## config.mk

```make
export PLATFORM = ihp-sg13g2
export DESIGN_NAME = bus_arbiter
export DESIGN_NICKNAME = d
export VERILOG_FILES = /design/src/rtl/bus_arbiter.sv
export SDC_FILE = /design/constraint.sdc
export NUM_CORES = 1
export LEC_CHECK = 0
export ABC_AREA = 1
export BUFFER_PORTS_ARGS = -buffer_cell sg13g2_buf_1
export CAP_MARGIN = 0
export CORE_ASPECT_RATIO = 0.6
export CORE_MARGIN = 25
export CORE_UTILIZATION = 45
export DETAILED_ROUTE_END_ITERATION = 8
export PLACE_DENSITY = 0.84
export SYNTH_ARGS = -nofsm -noshare
export SYNTH_HDL_FRONTEND = slang
export SYNTH_SLANG_ARGS = --single-unit
```

## constraint.sdc

```tcl
create_clock -name clk -period 2.3 [get_ports clk]
set_clock_uncertainty 0.2 [all_clocks]
set_input_delay 0.115 -clock clk [delete_from_list [all_inputs] [get_ports clk]]
set_output_delay 0.115 -clock clk [all_outputs]
set_load 0.02 [all_outputs]
```

## src/rtl/bus_arbiter.sv

```systemverilog
// Two-master arbiter in front of one shared memory port. The winner's command is
// latched at grant; a per-access timer aborts transfers the memory never acknowledges.
module bus_arbiter #(
  parameter int XLEN    = 32,
  parameter int TIMEOUT = 255
) (
  input  logic              clk,
  input  logic              rstb,
  input  logic              m0_req,
  input  logic              m0_we,
  input  logic [XLEN-1:0]   m0_addr,
  input  logic [XLEN-1:0]   m0_wdata,
  input  logic [XLEN/8-1:0] m0_wstrb,
  output logic              m0_ack,
  output logic [XLEN-1:0]   m0_rdata,
  output logic              m0_err,
  input  logic              m1_req,
  input  logic              m1_we,
  input  logic [XLEN-1:0]   m1_addr,
  input  logic [XLEN-1:0]   m1_wdata,
  input  logic [XLEN/8-1:0] m1_wstrb,
  output logic              m1_ack,
  output logic [XLEN-1:0]   m1_rdata,
  output logic              m1_err,
  output logic              mem_req,
  output logic              mem_we,
  output logic [XLEN-1:0]   mem_addr,
  output logic [XLEN-1:0]   mem_wdata,
  output logic [XLEN/8-1:0] mem_wstrb,
  input  logic              mem_ack,
  input  logic [XLEN-1:0]   mem_rdata
);

  localparam int SW = XLEN / 8;
  localparam logic [7:0] TIMEOUT_C = 8'(TIMEOUT);

  typedef enum logic [1:0] {
    IDLE   = 2'd0,
    ACCESS = 2'd1,
    RESP   = 2'd2
  } state_t;

  state_t                 state_q;
  logic                   last_gnt_q;
  logic                   owner_q;
  logic [7:0]             timer_q;
  logic                   mem_req_q;
  logic                   mem_we_q;
  logic [XLEN-1:0]        mem_addr_q;
  logic [XLEN-1:0]        mem_wdata_q;
  logic [SW-1:0]          mem_wstrb_q;
  logic [1:0]             ack_q;
  logic [1:0]             err_q;
  logic [1:0][XLEN-1:0]   rdata_q;

  logic                   win_d;
  logic                   we_d;
  logic [XLEN-1:0]        addr_d;
  logic [XLEN-1:0]        wdata_d;
  logic [SW-1:0]          wstrb_d;

  // On a tie the master that was not granted last wins (1 = m1).
  always_comb begin
    win_d = m1_req;
    if (m0_req && m1_req) begin
      win_d = ~last_gnt_q;
    end
    we_d    = win_d ? m1_we    : m0_we;
    addr_d  = win_d ? m1_addr  : m0_addr;
    wdata_d = win_d ? m1_wdata : m0_wdata;
    wstrb_d = win_d ? m1_wstrb : m0_wstrb;
  end

  always_ff @(posedge clk) begin
    if (!rstb) begin
      state_q     <= IDLE;
      last_gnt_q  <= 1'b1;
      owner_q     <= 1'b0;
      timer_q     <= '0;
      mem_req_q   <= 1'b0;
      mem_we_q    <= 1'b0;
      mem_addr_q  <= '0;
      mem_wdata_q <= '0;
      mem_wstrb_q <= '0;
      ack_q       <= '0;
      err_q       <= '0;
      rdata_q     <= '0;
    end else begin
      ack_q   <= '0;
      err_q   <= '0;
      rdata_q <= '0;
      case (state_q)
        IDLE: begin
          if (m0_req || m1_req) begin
            state_q     <= ACCESS;
            owner_q     <= win_d;
            last_gnt_q  <= win_d;
            timer_q     <= '0;
            mem_req_q   <= 1'b1;
            mem_we_q    <= we_d;
            mem_addr_q  <= addr_d;
            mem_wdata_q <= wdata_d;
            mem_wstrb_q <= wstrb_d;
          end
        end
        ACCESS: begin
          // A memory ack in the final timer cycle still counts as success.
          if (mem_ack) begin
            state_q          <= RESP;
            mem_req_q        <= 1'b0;
            ack_q[owner_q]   <= 1'b1;
            rdata_q[owner_q] <= mem_we_q ? '0 : mem_rdata;
          end else if (timer_q == TIMEOUT_C) begin
            state_q        <= RESP;
            mem_req_q      <= 1'b0;
            ack_q[owner_q] <= 1'b1;
            err_q[owner_q] <= 1'b1;
          end else begin
            timer_q <= timer_q + 8'd1;
          end
        end
        RESP: begin
          state_q <= IDLE;
        end
        default: begin
          state_q <= IDLE;
        end
      endcase
    end
  end

  assign mem_req   = mem_req_q;
  assign mem_we    = mem_we_q;
  assign mem_addr  = mem_addr_q;
  assign mem_wdata = mem_wdata_q;
  assign mem_wstrb = mem_wstrb_q;
  assign m0_ack    = ack_q[0];
  assign m1_ack    = ack_q[1];
  assign m0_err    = err_q[0];
  assign m1_err    = err_q[1];
  assign m0_rdata  = rdata_q[0];
  assign m1_rdata  = rdata_q[1];

endmodule
```

[Word level (Yosys, flattened, before mapping)]
Index checks and enable logic that the tools add are counted.
Operators by class
  add/sub/neg operators: 1
  order comparisons: 2
  equal/unequal tests: 6
  muxes and demuxes: 24
  bitwise logic cells: 4
  reductions and logical operators: 12
Operator list (count)
  32-bit two-way mux: 4
  64-bit AND: 1
  32-bit demux with 1-bit select: 1
  8-bit two-way mux: 3
  8-bit case mux with 2 select lines: 1
  2-bit two-way mux: 5
  8-bit by 1-bit adder with 8-bit output, second input constant: 1
  8-bit equality test, second input constant: 1
  1-bit two-way mux: 6
  2-bit inequality test, second input constant: 3
  2-bit AND reduction: 3
  3-bit AND reduction: 2
  4-bit two-way mux: 1
  2-bit case mux with 2 select lines: 1
  4-bit AND reduction: 1
  3-bit inequality test, second input constant: 1
  1-bit NOT: 3
  3-bit OR reduction: 1
  2-bit by 1-bit equality test with 1-bit output, second input constant: 1
  1-bit logical AND: 2
  2-bit zero test: 1
  1-bit by 2-bit < comparator with 1-bit output, second input constant: 1
  1-bit case mux with 2 select lines: 1
  2-bit nonzero test: 1
  3 further kinds: 3
Word-level totals
  bits in registers: 150
  bits of input ports: 175
  logic and storage cells: 62

[Logic depth before layout (Yosys ltp)]
Gate-level depths: netlist of the first run.
  depth after elaboration: 6
  depth in mapped cells: 10

[Least setup slack after synthesis of the first run]
No wires, ideal clock.
  path type: reg-to-reg
  from: reg timer_q[0]
  to: reg timer_q[3]
  arrival time: 1.067 ns
  required time: 1.982 ns
  path slack: 0.914 ns
  cell stages (with the launch flop): 11
  period minus slack after synthesis: 1.386 ns
  cells stage by stage: dfrbpq_1 -> nand3_1 -> nor3_2 -> nand3b_1 -> nand3_1 -> buf_8 -> nand2_2 -> buf_8 -> nand2_2 -> nand2_2 -> nor2_2
On the way
  longest elaborated chain between the ends: 4
RTL lines
  start: declaration: RTL line 46  | logic [7:0] timer_q;
  start signal: assignment: RTL line 119  | timer_q <= timer_q + 8'd1;
  8-bit by 1-bit adder with 8-bit output: RTL line 119
  8-bit two-way mux: RTL line 113  | end else if (timer_q == TIMEOUT_C) begin
  8-bit two-way mux: RTL line 108  | if (mem_ack) begin
  8-bit case mux with 2 select lines: RTL line 92  | case (state_q)
Several ways; a longest one is shown, not always the timed one. The select of a mux whose other input is x is not followed.
A chain may end at the register's enable or synchronous reset.

[Final worst setup path of the first run]
  from: in m0_req
  to: reg mem_addr_q[10] (netlist: mem_addr[10])
On the way
  longest elaborated chain between the ends: 3
RTL lines
  start: declaration: RTL line 9  | input logic m0_req,
  1-bit logical AND: RTL line 65  | if (m0_req && m1_req) begin
  1-bit two-way mux: RTL line 65
  32-bit two-way mux: RTL line 69  | addr_d = win_d ? m1_addr : m0_addr;
  end signal: assignment: RTL line 101  | mem_addr_q <= addr_d;
  end: declaration: RTL line 49  | logic [XLEN-1:0] mem_addr_q;
Several ways; a longest one is shown, not always the timed one.

==> results of run 1 <==
-- cell families (layout without fill, tap and decap cells) --
family,Yosys count,in the layout,synth area share
AND/OR/NAND/NOR,268,268,0.187
AO/OA/AOI/OAI,149,149,0.118
flip-flops,150,150,0.638
buffers and inverters,96,674,0.0567
other,1,150,0.000630
-- area by class of cell --
class                           count  area [sq um]
Clock buffer                       49          1500
Clock inverter                     10          54.4
Fill cell                         899          5380
Inverter                           46           256
Multi-Input combinational cell    417          3510
Sequential cell                   150          7350
Tie cell                          150          1090
Timing Repair Buffer              569          5760
-- sequential cells by signal, summed over array words and instances (netlist names) --
signal      flops
m1_rdata       32
err_q           2
mem_we          1
owner_q         1
ack_q           2
mem_req         1
mem_addr       32
last_gnt_q      1
state_q         2
mem_wstrb       4
timer_q         8
m0_rdata       32
mem_wdata      32
-- worst max-delay path, cell delays in order --
cell and delay (ns):
dlygate4sd3_1 0.37, buf_1 0.11, o21ai_1 0.24, and2_1 0.25
buf_1 0.29, buf_1 0.24, nand2_1 0.12, o21ai_1 0.06
dlygate4sd3_1 0.39
-- how the worst max path moves through the flow --
| stage | to | slack [ns] | cells after the start |
|---|---|---|---|
| 6_report | mem_addr[10] | 0.17 | 9 |
| 5_1_grt | mem_addr[29] | 0.08 | 9 |
| 4_1_cts | mem_addr[17] | 0.20 | 8 |
| 3_5_place_dp | timer_q[3] | 0.52 | 9 |
| 3_3_place_gp | mem_addr[12] | 0.64 | 7 |
| 2_1_floorplan | timer_q[3] | 0.91 | 10 |
-- metrics by stage --
stage                     setup WS, ns  cells
after floorplan                  0.914    813
after global placement           0.641   1155
after detailed placement         0.520   1155
after CTS                        0.198   1391
after global routing            0.0786   1391
final                            0.172   1391
-- routing by layer --
layer	wire, um	vias to the layer above	track usage	part of all wire
Metal5	16	-	0	0.00035
Metal4	3490	3	0.0110	0.077
Metal3	18400	532	0.188	0.41
Metal2	23300	3741	0.347	0.52
Metal1	-	3611	-	-
-- what timing repair did --
| item | in CTS | in global routing |
|---|---|---|
| endpoints found under the setup margin | 0 | 4 |
| gates resized for setup | 0 | 1 |
| hold buffers | 177 | 0 |
| endpoints found under the hold margin | 147 | 0 |
-- placed cells by master (no fill, tap or decap) --
master,synthesis,final
inv_1,45,55
inv_4,1,1
a21oi_1,8,8
nor3_2,1,1
a21oi_2,1,1
nor2_2,1,2
buf_8,2,34
nor2_1,81,80
nand2_1,87,87
o21ai_1,140,140
nor3_1,70,70
nand2b_1,2,2
buf_16,0,16
nor2b_1,1,1
tiehi,1,150
dfrbpq_1,150,150
buf_1,47,385
nor4_1,3,3
nand4_1,1,1
and2_1,2,2
nand3_1,15,15
dlygate4sd3_1,0,177
buf_2,1,6
nand3b_1,1,1
nand2_2,3,3
-- report_power, final --
part | total (uW) | internal, uW | switching (uW)
registers | 3780 | 3720 | 62.6
logic | 889 | 402 | 487
clock network | 3070 | 2070 | 990
total | 7740 | 6200 | 1540
==> metrics.csv, run 1 <==
metric;value;unit
status;complete, but fails checks;
violations;fanout limit;
cp_max_fo;8;
post-cts-setup-buffers;0;
end_kind;register;
drv_slew;0;
grt_start_max_net_pins;17;
gr-usage-all-layers;0.132;
synthTopCellsByArea;dfrbpq_1 64%, o21ai_1 11%, nor3_1 5.5%;
arrival;2.17;ns
syn_to_final_growth;69.5;%
hp-class;in2reg;
ys_types;23;
reg2reg_slack;0.25;ns
finalHoldViolCount;0;
synth_top_area_frac;0.638;
die-area;44600;sq um
n_antenna_cell;0;
timing.final.crit_share;0.925;
yosysTopAreaCell;dfrbpq_1;
drt-initial-drc-count;804;
antenna_found_initial;0;
num_rows;32;
vias;7887;
die_y;174;um
synth_flop_cell;dfrbpq_1;
fmax;0.470;GHz
yosys-top-cells-count;150 x dfrbpq_1, 140 x o21ai_1, 87 x nand2_1, 81 x nor2_1, 70 x nor3_1;
drc;0;
drive_gt1_frac;0.0460;
cts_sinks;150;
core;24900;sq um
setup_viol;0;
cap_violations;0;
ys_warn_count;1;
overflow;0;
ys_seq_area_frac;0.638;
synthCells;664;
finalWeightedCongestion;0.634;
min_period;2.13;ns
dp_hpwl;27600;um
whs_path_depth;4;
synth_seq_cells;150;
fin_nets;1558;
cts_max_path_buffers;3;
start_util;0.462;
grt_pass1_wl;65600;um
peakVddDrop;10.3;mV
p_leak;0.527;uW
hold_ws;0.0879;ns
finalPower;7740;uW
antenna_left;0;
rsz0062_at_grt;no;
netlist_area;11500;sq um
clockRootBuffer;buf_8;
critPathLaunchType;primary input;
worstReg2RegEnd;mem_addr[10];
place_area;15100;sq um
cts_buffers;49;
worst_pin_slew;0.368;ns
slew_headroom;0.853;
first_global_vias;7897;
htree_levels;5;
yosys.cell_count.top_type;dfrbpq_1;
setup_tns;0;ns
cts_tree;done;
routedWlPerCell;32.6;um
numPortBuffers;312;
post-route-util;0.784;
crit_type;in2reg;
power.density;396;nW/um^2
r2r-start;state_q[1];
worstRegToRegCells;8;
routed_via_density;5.67;
avgSynthCellArea;17.3;sq um
worstHoldEndpoint;m1_rdata[14];
pin_count;313;
nWellTaps;0;
required;2.34;ns
first_pass_iters;4;
startpoint;m0_req;
fin_area;19500;sq um
drt-total-wl;45300;um
drv_fanout;1;
die_w;257;um
clkTransAtPathRegs;0.03;ns
min-delay-start;mem_rdata[14];
clk_latency;0.37;ns
(Power assumes the default switching activity.)
==> run 2: changes to the inputs <==
--- a/config.mk
+++ b/config.mk
@@ -10,9 +10,9 @@
 export CAP_MARGIN = 0
 export CORE_ASPECT_RATIO = 0.6
 export CORE_MARGIN = 25
-export CORE_UTILIZATION = 45
+export CORE_UTILIZATION = 52
 export DETAILED_ROUTE_END_ITERATION = 8
-export PLACE_DENSITY = 0.84
+export PLACE_DENSITY = 0.95
 export SYNTH_ARGS = -nofsm -noshare
 export SYNTH_HDL_FRONTEND = slang
 export SYNTH_SLANG_ARGS = --single-unit
==> metrics.csv, run 2 (same netlist as run 1, synthesis figures left out) <==
metric;value;unit
finalHoldViolCount;0;
min_period;2.12;ns
worstPathCellList;dlygate4sd3_1 -> buf_1 -> nand2_1 -> nand2_1 -> inv_1 -> buf_2 -> buf_1 -> o21ai_1 -> o21ai_1 -> dlygate4sd3_1;
min-delay-start;mem_rdata[15];
status;complete, but fails checks;
worst_pin_slew;0.383;ns
dp_slack;0.519;ns
start_util;0.530;
first_global_vias;8337;
routedWlPerCell;36.5;um
setup_tns;0;ns
overflow;0;
post-cts-setup-buffers;0;
fillers;523;
cts_max_path_buffers;3;
dp.cells;1144;
antenna_left;0;
clk_latency;0.37;ns
first_pass_iters;5;
pin_count;313;
dp_hpwl;28600;um
n_antenna_cell;0;
cap_violations;0;
drv_fanout;1;
worstReg2RegEnd;mem_addr[4];
critPathLaunchType;primary input;
clockRootBuffer;buf_8;
setup_ws;0.184;ns
setup_viol;0;
grt_start_max_net_pins;17;
antenna_found_initial;0;
cts_buffers;49;
whs_path_depth;4;
grt_pass1_wl;72200;um
cts_tree;done;
worstHoldEndpoint;m1_rdata[15];
syn_to_final_growth;68.5;%
reg2reg_slack;0.20;ns
power.density;401;nW/um^2
cp_max_fo;8;
rsz0062_at_grt;no;
gr-usage-all-layers;0.166;
clkTransAtPathRegs;0.03;ns
p_leak;0.359;uW
worst_path_max_delay_cell;dlygate4sd3_1;
drive_gt1_frac;0.0442;
end_kind;register;
cts_sinks;150;
slowest_delay;0.41;ns
final_common_cell;buf_1;
finalWeightedCongestion;0.644;
num_rows;30;
die_y;165;um
drt-total-wl;50400;um
r2r-start;state_q[0];
peakVddDrop;8.45;mV
htree_levels;5;
timing.final.crit_share;0.920;
nWellTaps;0;
fin_cells;1379;
arrival;2.16;ns
violations;fanout limit;
fmax;0.473;GHz
drt-initial-drc-count;1121;
fin_nets;1546;
numPortBuffers;312;
drv_slew;0;
mostFrequentLayoutCells;376 x buf_1, 176 x dlygate4sd3_1, 150 x dfrbpq_1, 150 x tiehi, 140 x o21ai_1;
worstRegToRegCells;9;
vias;8533;
routed_via_density;6.19;
crit_type;in2reg;
required;2.35;ns
slew_headroom;0.847;
core;21700;sq um
die-area;40000;sq um
hp-class;in2reg;
drc;0;
die_w;242;um
## run 2: metrics by stage
stage               hold WS (ns)  utilization  area, sq um  total power (uW)
global route              0.0734        0.894        19400              7960
detailed placement        0.0798        0.689        15000              4360
CTS                       0.0685        0.893        19400              7600
finish                    0.0914        0.894        19400              7780
floorplan                -0.0236            -        12600              4100
global placement          0.0771        0.689        15000              4340
## run 2: report_power, final
| part | switching, uW | internal, uW | total [uW] |
|---|---|---|---|
| clock | 1010 | 2070 | 3090 |
| sequential | 68.3 | 3720 | 3790 |
| combinational | 510 | 397 | 908 |
## run 2: timing repair
item                                    in CTS  in global routing
hold endpoints to repair                   143                  0
hold buffers                               176                  0
resized for setup                            0                  2
endpoints found under the setup margin       0                  1
## run 2: worst max path at each step
stage                     startpoint     endpoint  slack [ns]  cells past startpoint
final                         m0_req  mem_addr[4]        0.18                     10
after global routing      state_q[0]  mem_addr[4]        0.06                      9
after CTS                 state_q[0]  mem_addr[6]        0.34                      9
after detailed placement  timer_q[0]   timer_q[2]        0.52                      9
after global placement    timer_q[0]   timer_q[3]        0.66                      9
after floorplan           timer_q[0]   timer_q[3]        0.91                     10
## run 2: final cells by class
class / instances / area, sq um / share of cell area
tie: 150 / 1090 / 0.0561
clock buffer: 49 / 1500 / 0.0775
clock inverter: 10 / 54.4 / 0.00280
timing repair buffer: 557 / 5650 / 0.291
inverter: 46 / 256 / 0.0132
sequential: 150 / 7350 / 0.379
multi-input combinational: 417 / 3510 / 0.181
## run 2: worst max-delay path: cells and delay by family
kind | cells | cell delay [ns]
buf+inv | 6 | 1.46
simple gates | 2 | 0.23
compound gates | 2 | 0.35
## run 2: layer usage
metal   global-route usage  wire [um]  vias to the layer above
Metal4              0.0276       6170                       16
Metal5                   0        106                        -
Metal1                   -          -                     3587
Metal2               0.424      23000                     4076
Metal3               0.240      21200                      854
==> run 3: changes to the inputs <==
--- a/config.mk
+++ b/config.mk
@@ -9,9 +9,10 @@
 export BUFFER_PORTS_ARGS = -buffer_cell sg13g2_buf_1
 export CAP_MARGIN = 0
 export CORE_ASPECT_RATIO = 0.6
-export CORE_MARGIN = 25
+export CORE_MARGIN = 24
 export CORE_UTILIZATION = 52
 export DETAILED_ROUTE_END_ITERATION = 8
+export GPL_ROUTABILITY_DRIVEN = 0
 export PLACE_DENSITY = 0.95
 export SYNTH_ARGS = -nofsm -noshare
 export SYNTH_HDL_FRONTEND = slang
==> metrics.csv, run 3 (same netlist as run 1, synthesis figures left out) <==
metric;value;unit
first_pass_iters;5;
metal3WireLength;22400;um
cap_violations;0;
fin_nets;1547;
fmax;0.445;GHz
drv_slew;0;
wl_metal2;24400;um
cp_max_fo;8;
p_leak;0.325;uW
dp.cells;1145;
setup_tns;0;ns
hp-class;in2reg;
fin_area;19400;sq um
cts_buffers;49;
core;21000;sq um
arrival;2.29;ns
grt_pass1_wl;76900;um
vias;8923;
violations;fanout limit;
routed_via_density;6.47;
drt-initial-drc-count;1485;
pin_count;313;
clk_latency;0.37;ns
min_period;2.25;ns
cts_max_path_buffers;3;
mostFrequentLayoutCells;376 x buf_1, 176 x dlygate4sd3_1, 150 x dfrbpq_1, 150 x tiehi, 140 x o21ai_1;
setup_viol;0;
finalHoldViolCount;0;
die-area;39200;sq um
drt-total-wl;54800;um
rsz0062_at_grt;no;
gr-usage-all-layers;0.181;
timing.final.crit_share;0.977;
n_antenna_cell;0;
drv_fanout;1;
drc;0;
num_rows;29;
clkTransAtPathRegs;0.03;ns
clockRootBuffer;buf_8;
critPathLaunchType;register;
routedWlPerCell;39.7;um
whs_path_depth;3;
place_area;15000;sq um
syn_to_final_growth;68.6;%
peakVddDrop;10.8;mV
drive_gt1_frac;0.0449;
dp_hpwl;27900;um
crit_type;reg2reg;
nWellTaps;0;
cts_tree;done;
numPortBuffers;312;
first_global_vias;8483;
cts_sinks;150;
status;complete, but fails checks;
required;2.35;ns
worst_pin_slew;0.400;ns
die_y;163;um
die_w;240;um
antenna_left;0;
slew_headroom;0.841;
end_kind;register;
worstRegToRegCells;8;
final_common_cell;buf_1;
overflow;0;
start_util;0.547;
antenna_found_initial;0;
power.density;407;nW/um^2
fin_cells;1380;
dr_wl_metal4;7580;um
fillers;434;
grt_start_max_net_pins;17;
htree_levels;5;
run 3: final timing paths:
path                    from             to  slack [ns]
setup / recovery  state_q[1]  mem_wdata[26]        0.05
hold / removal       mem_ack       err_q[1]        0.11
setup reg to reg  state_q[1]  mem_wdata[26]        0.05
hold reg to reg   timer_q[3]     timer_q[3]        0.11
run 3: area by class of cell:
type / instances / area [sq um] / share of cell area
sequential: 150 / 7350 / 0.378
timing repair buffer: 558 / 5660 / 0.291
multi-input combinational: 417 / 3510 / 0.181
clock buffer: 49 / 1500 / 0.0775
tie: 150 / 1090 / 0.0561
inverter: 46 / 256 / 0.0132
clock inverter: 10 / 54.4 / 0.00280
run 3: through the flow:
stage | hold slack (ns) | utilization | worst slack [ns] | power (uW)
floorplan | -0.0236 | - | 0.914 | 4100
global placement | 0.0758 | 0.712 | 0.657 | 4340
detailed placement | 0.0805 | 0.712 | 0.460 | 4360
CTS | 0.0717 | 0.923 | 0.197 | 7640
global route | 0.0853 | 0.923 | 0.00937 | 8050
finish | 0.112 | 0.923 | 0.0537 | 7900
run 3: critical path: stages (launching register included):
cell	delay, ns
dfrbpq_1	0.18
nor2_1	0.11
o21ai_1	0.13
nor2_1	0.35
buf_2	0.23
buf_1	0.23
o21ai_1	0.13
o21ai_1	0.13
dlygate4sd3_1	0.43
run 3: metal layers:
metal   global-route usage  vias up  part of all wire
Metal3               0.258     1002              0.41
Metal2               0.458     4292              0.45
Metal5             0.00202        -            0.0060
Metal1                   -     3591                 -
Metal4              0.0353       38              0.14
run 3: power by group:
part / total, uW / switching (uW) / internal, uW
combinational: 928 / 531 / 397
clock: 3180 / 1100 / 2080
sequential: 3790 / 74.2 / 3720
total: 7900 / 1710 / 6200
run 3: what timing repair did:
action	CTS	global route
endpoints found under the hold margin	146	0
setup buffers	0	0
endpoints found under the setup margin	0	1
hold buffers	176	0
gates resized for setup	0	1
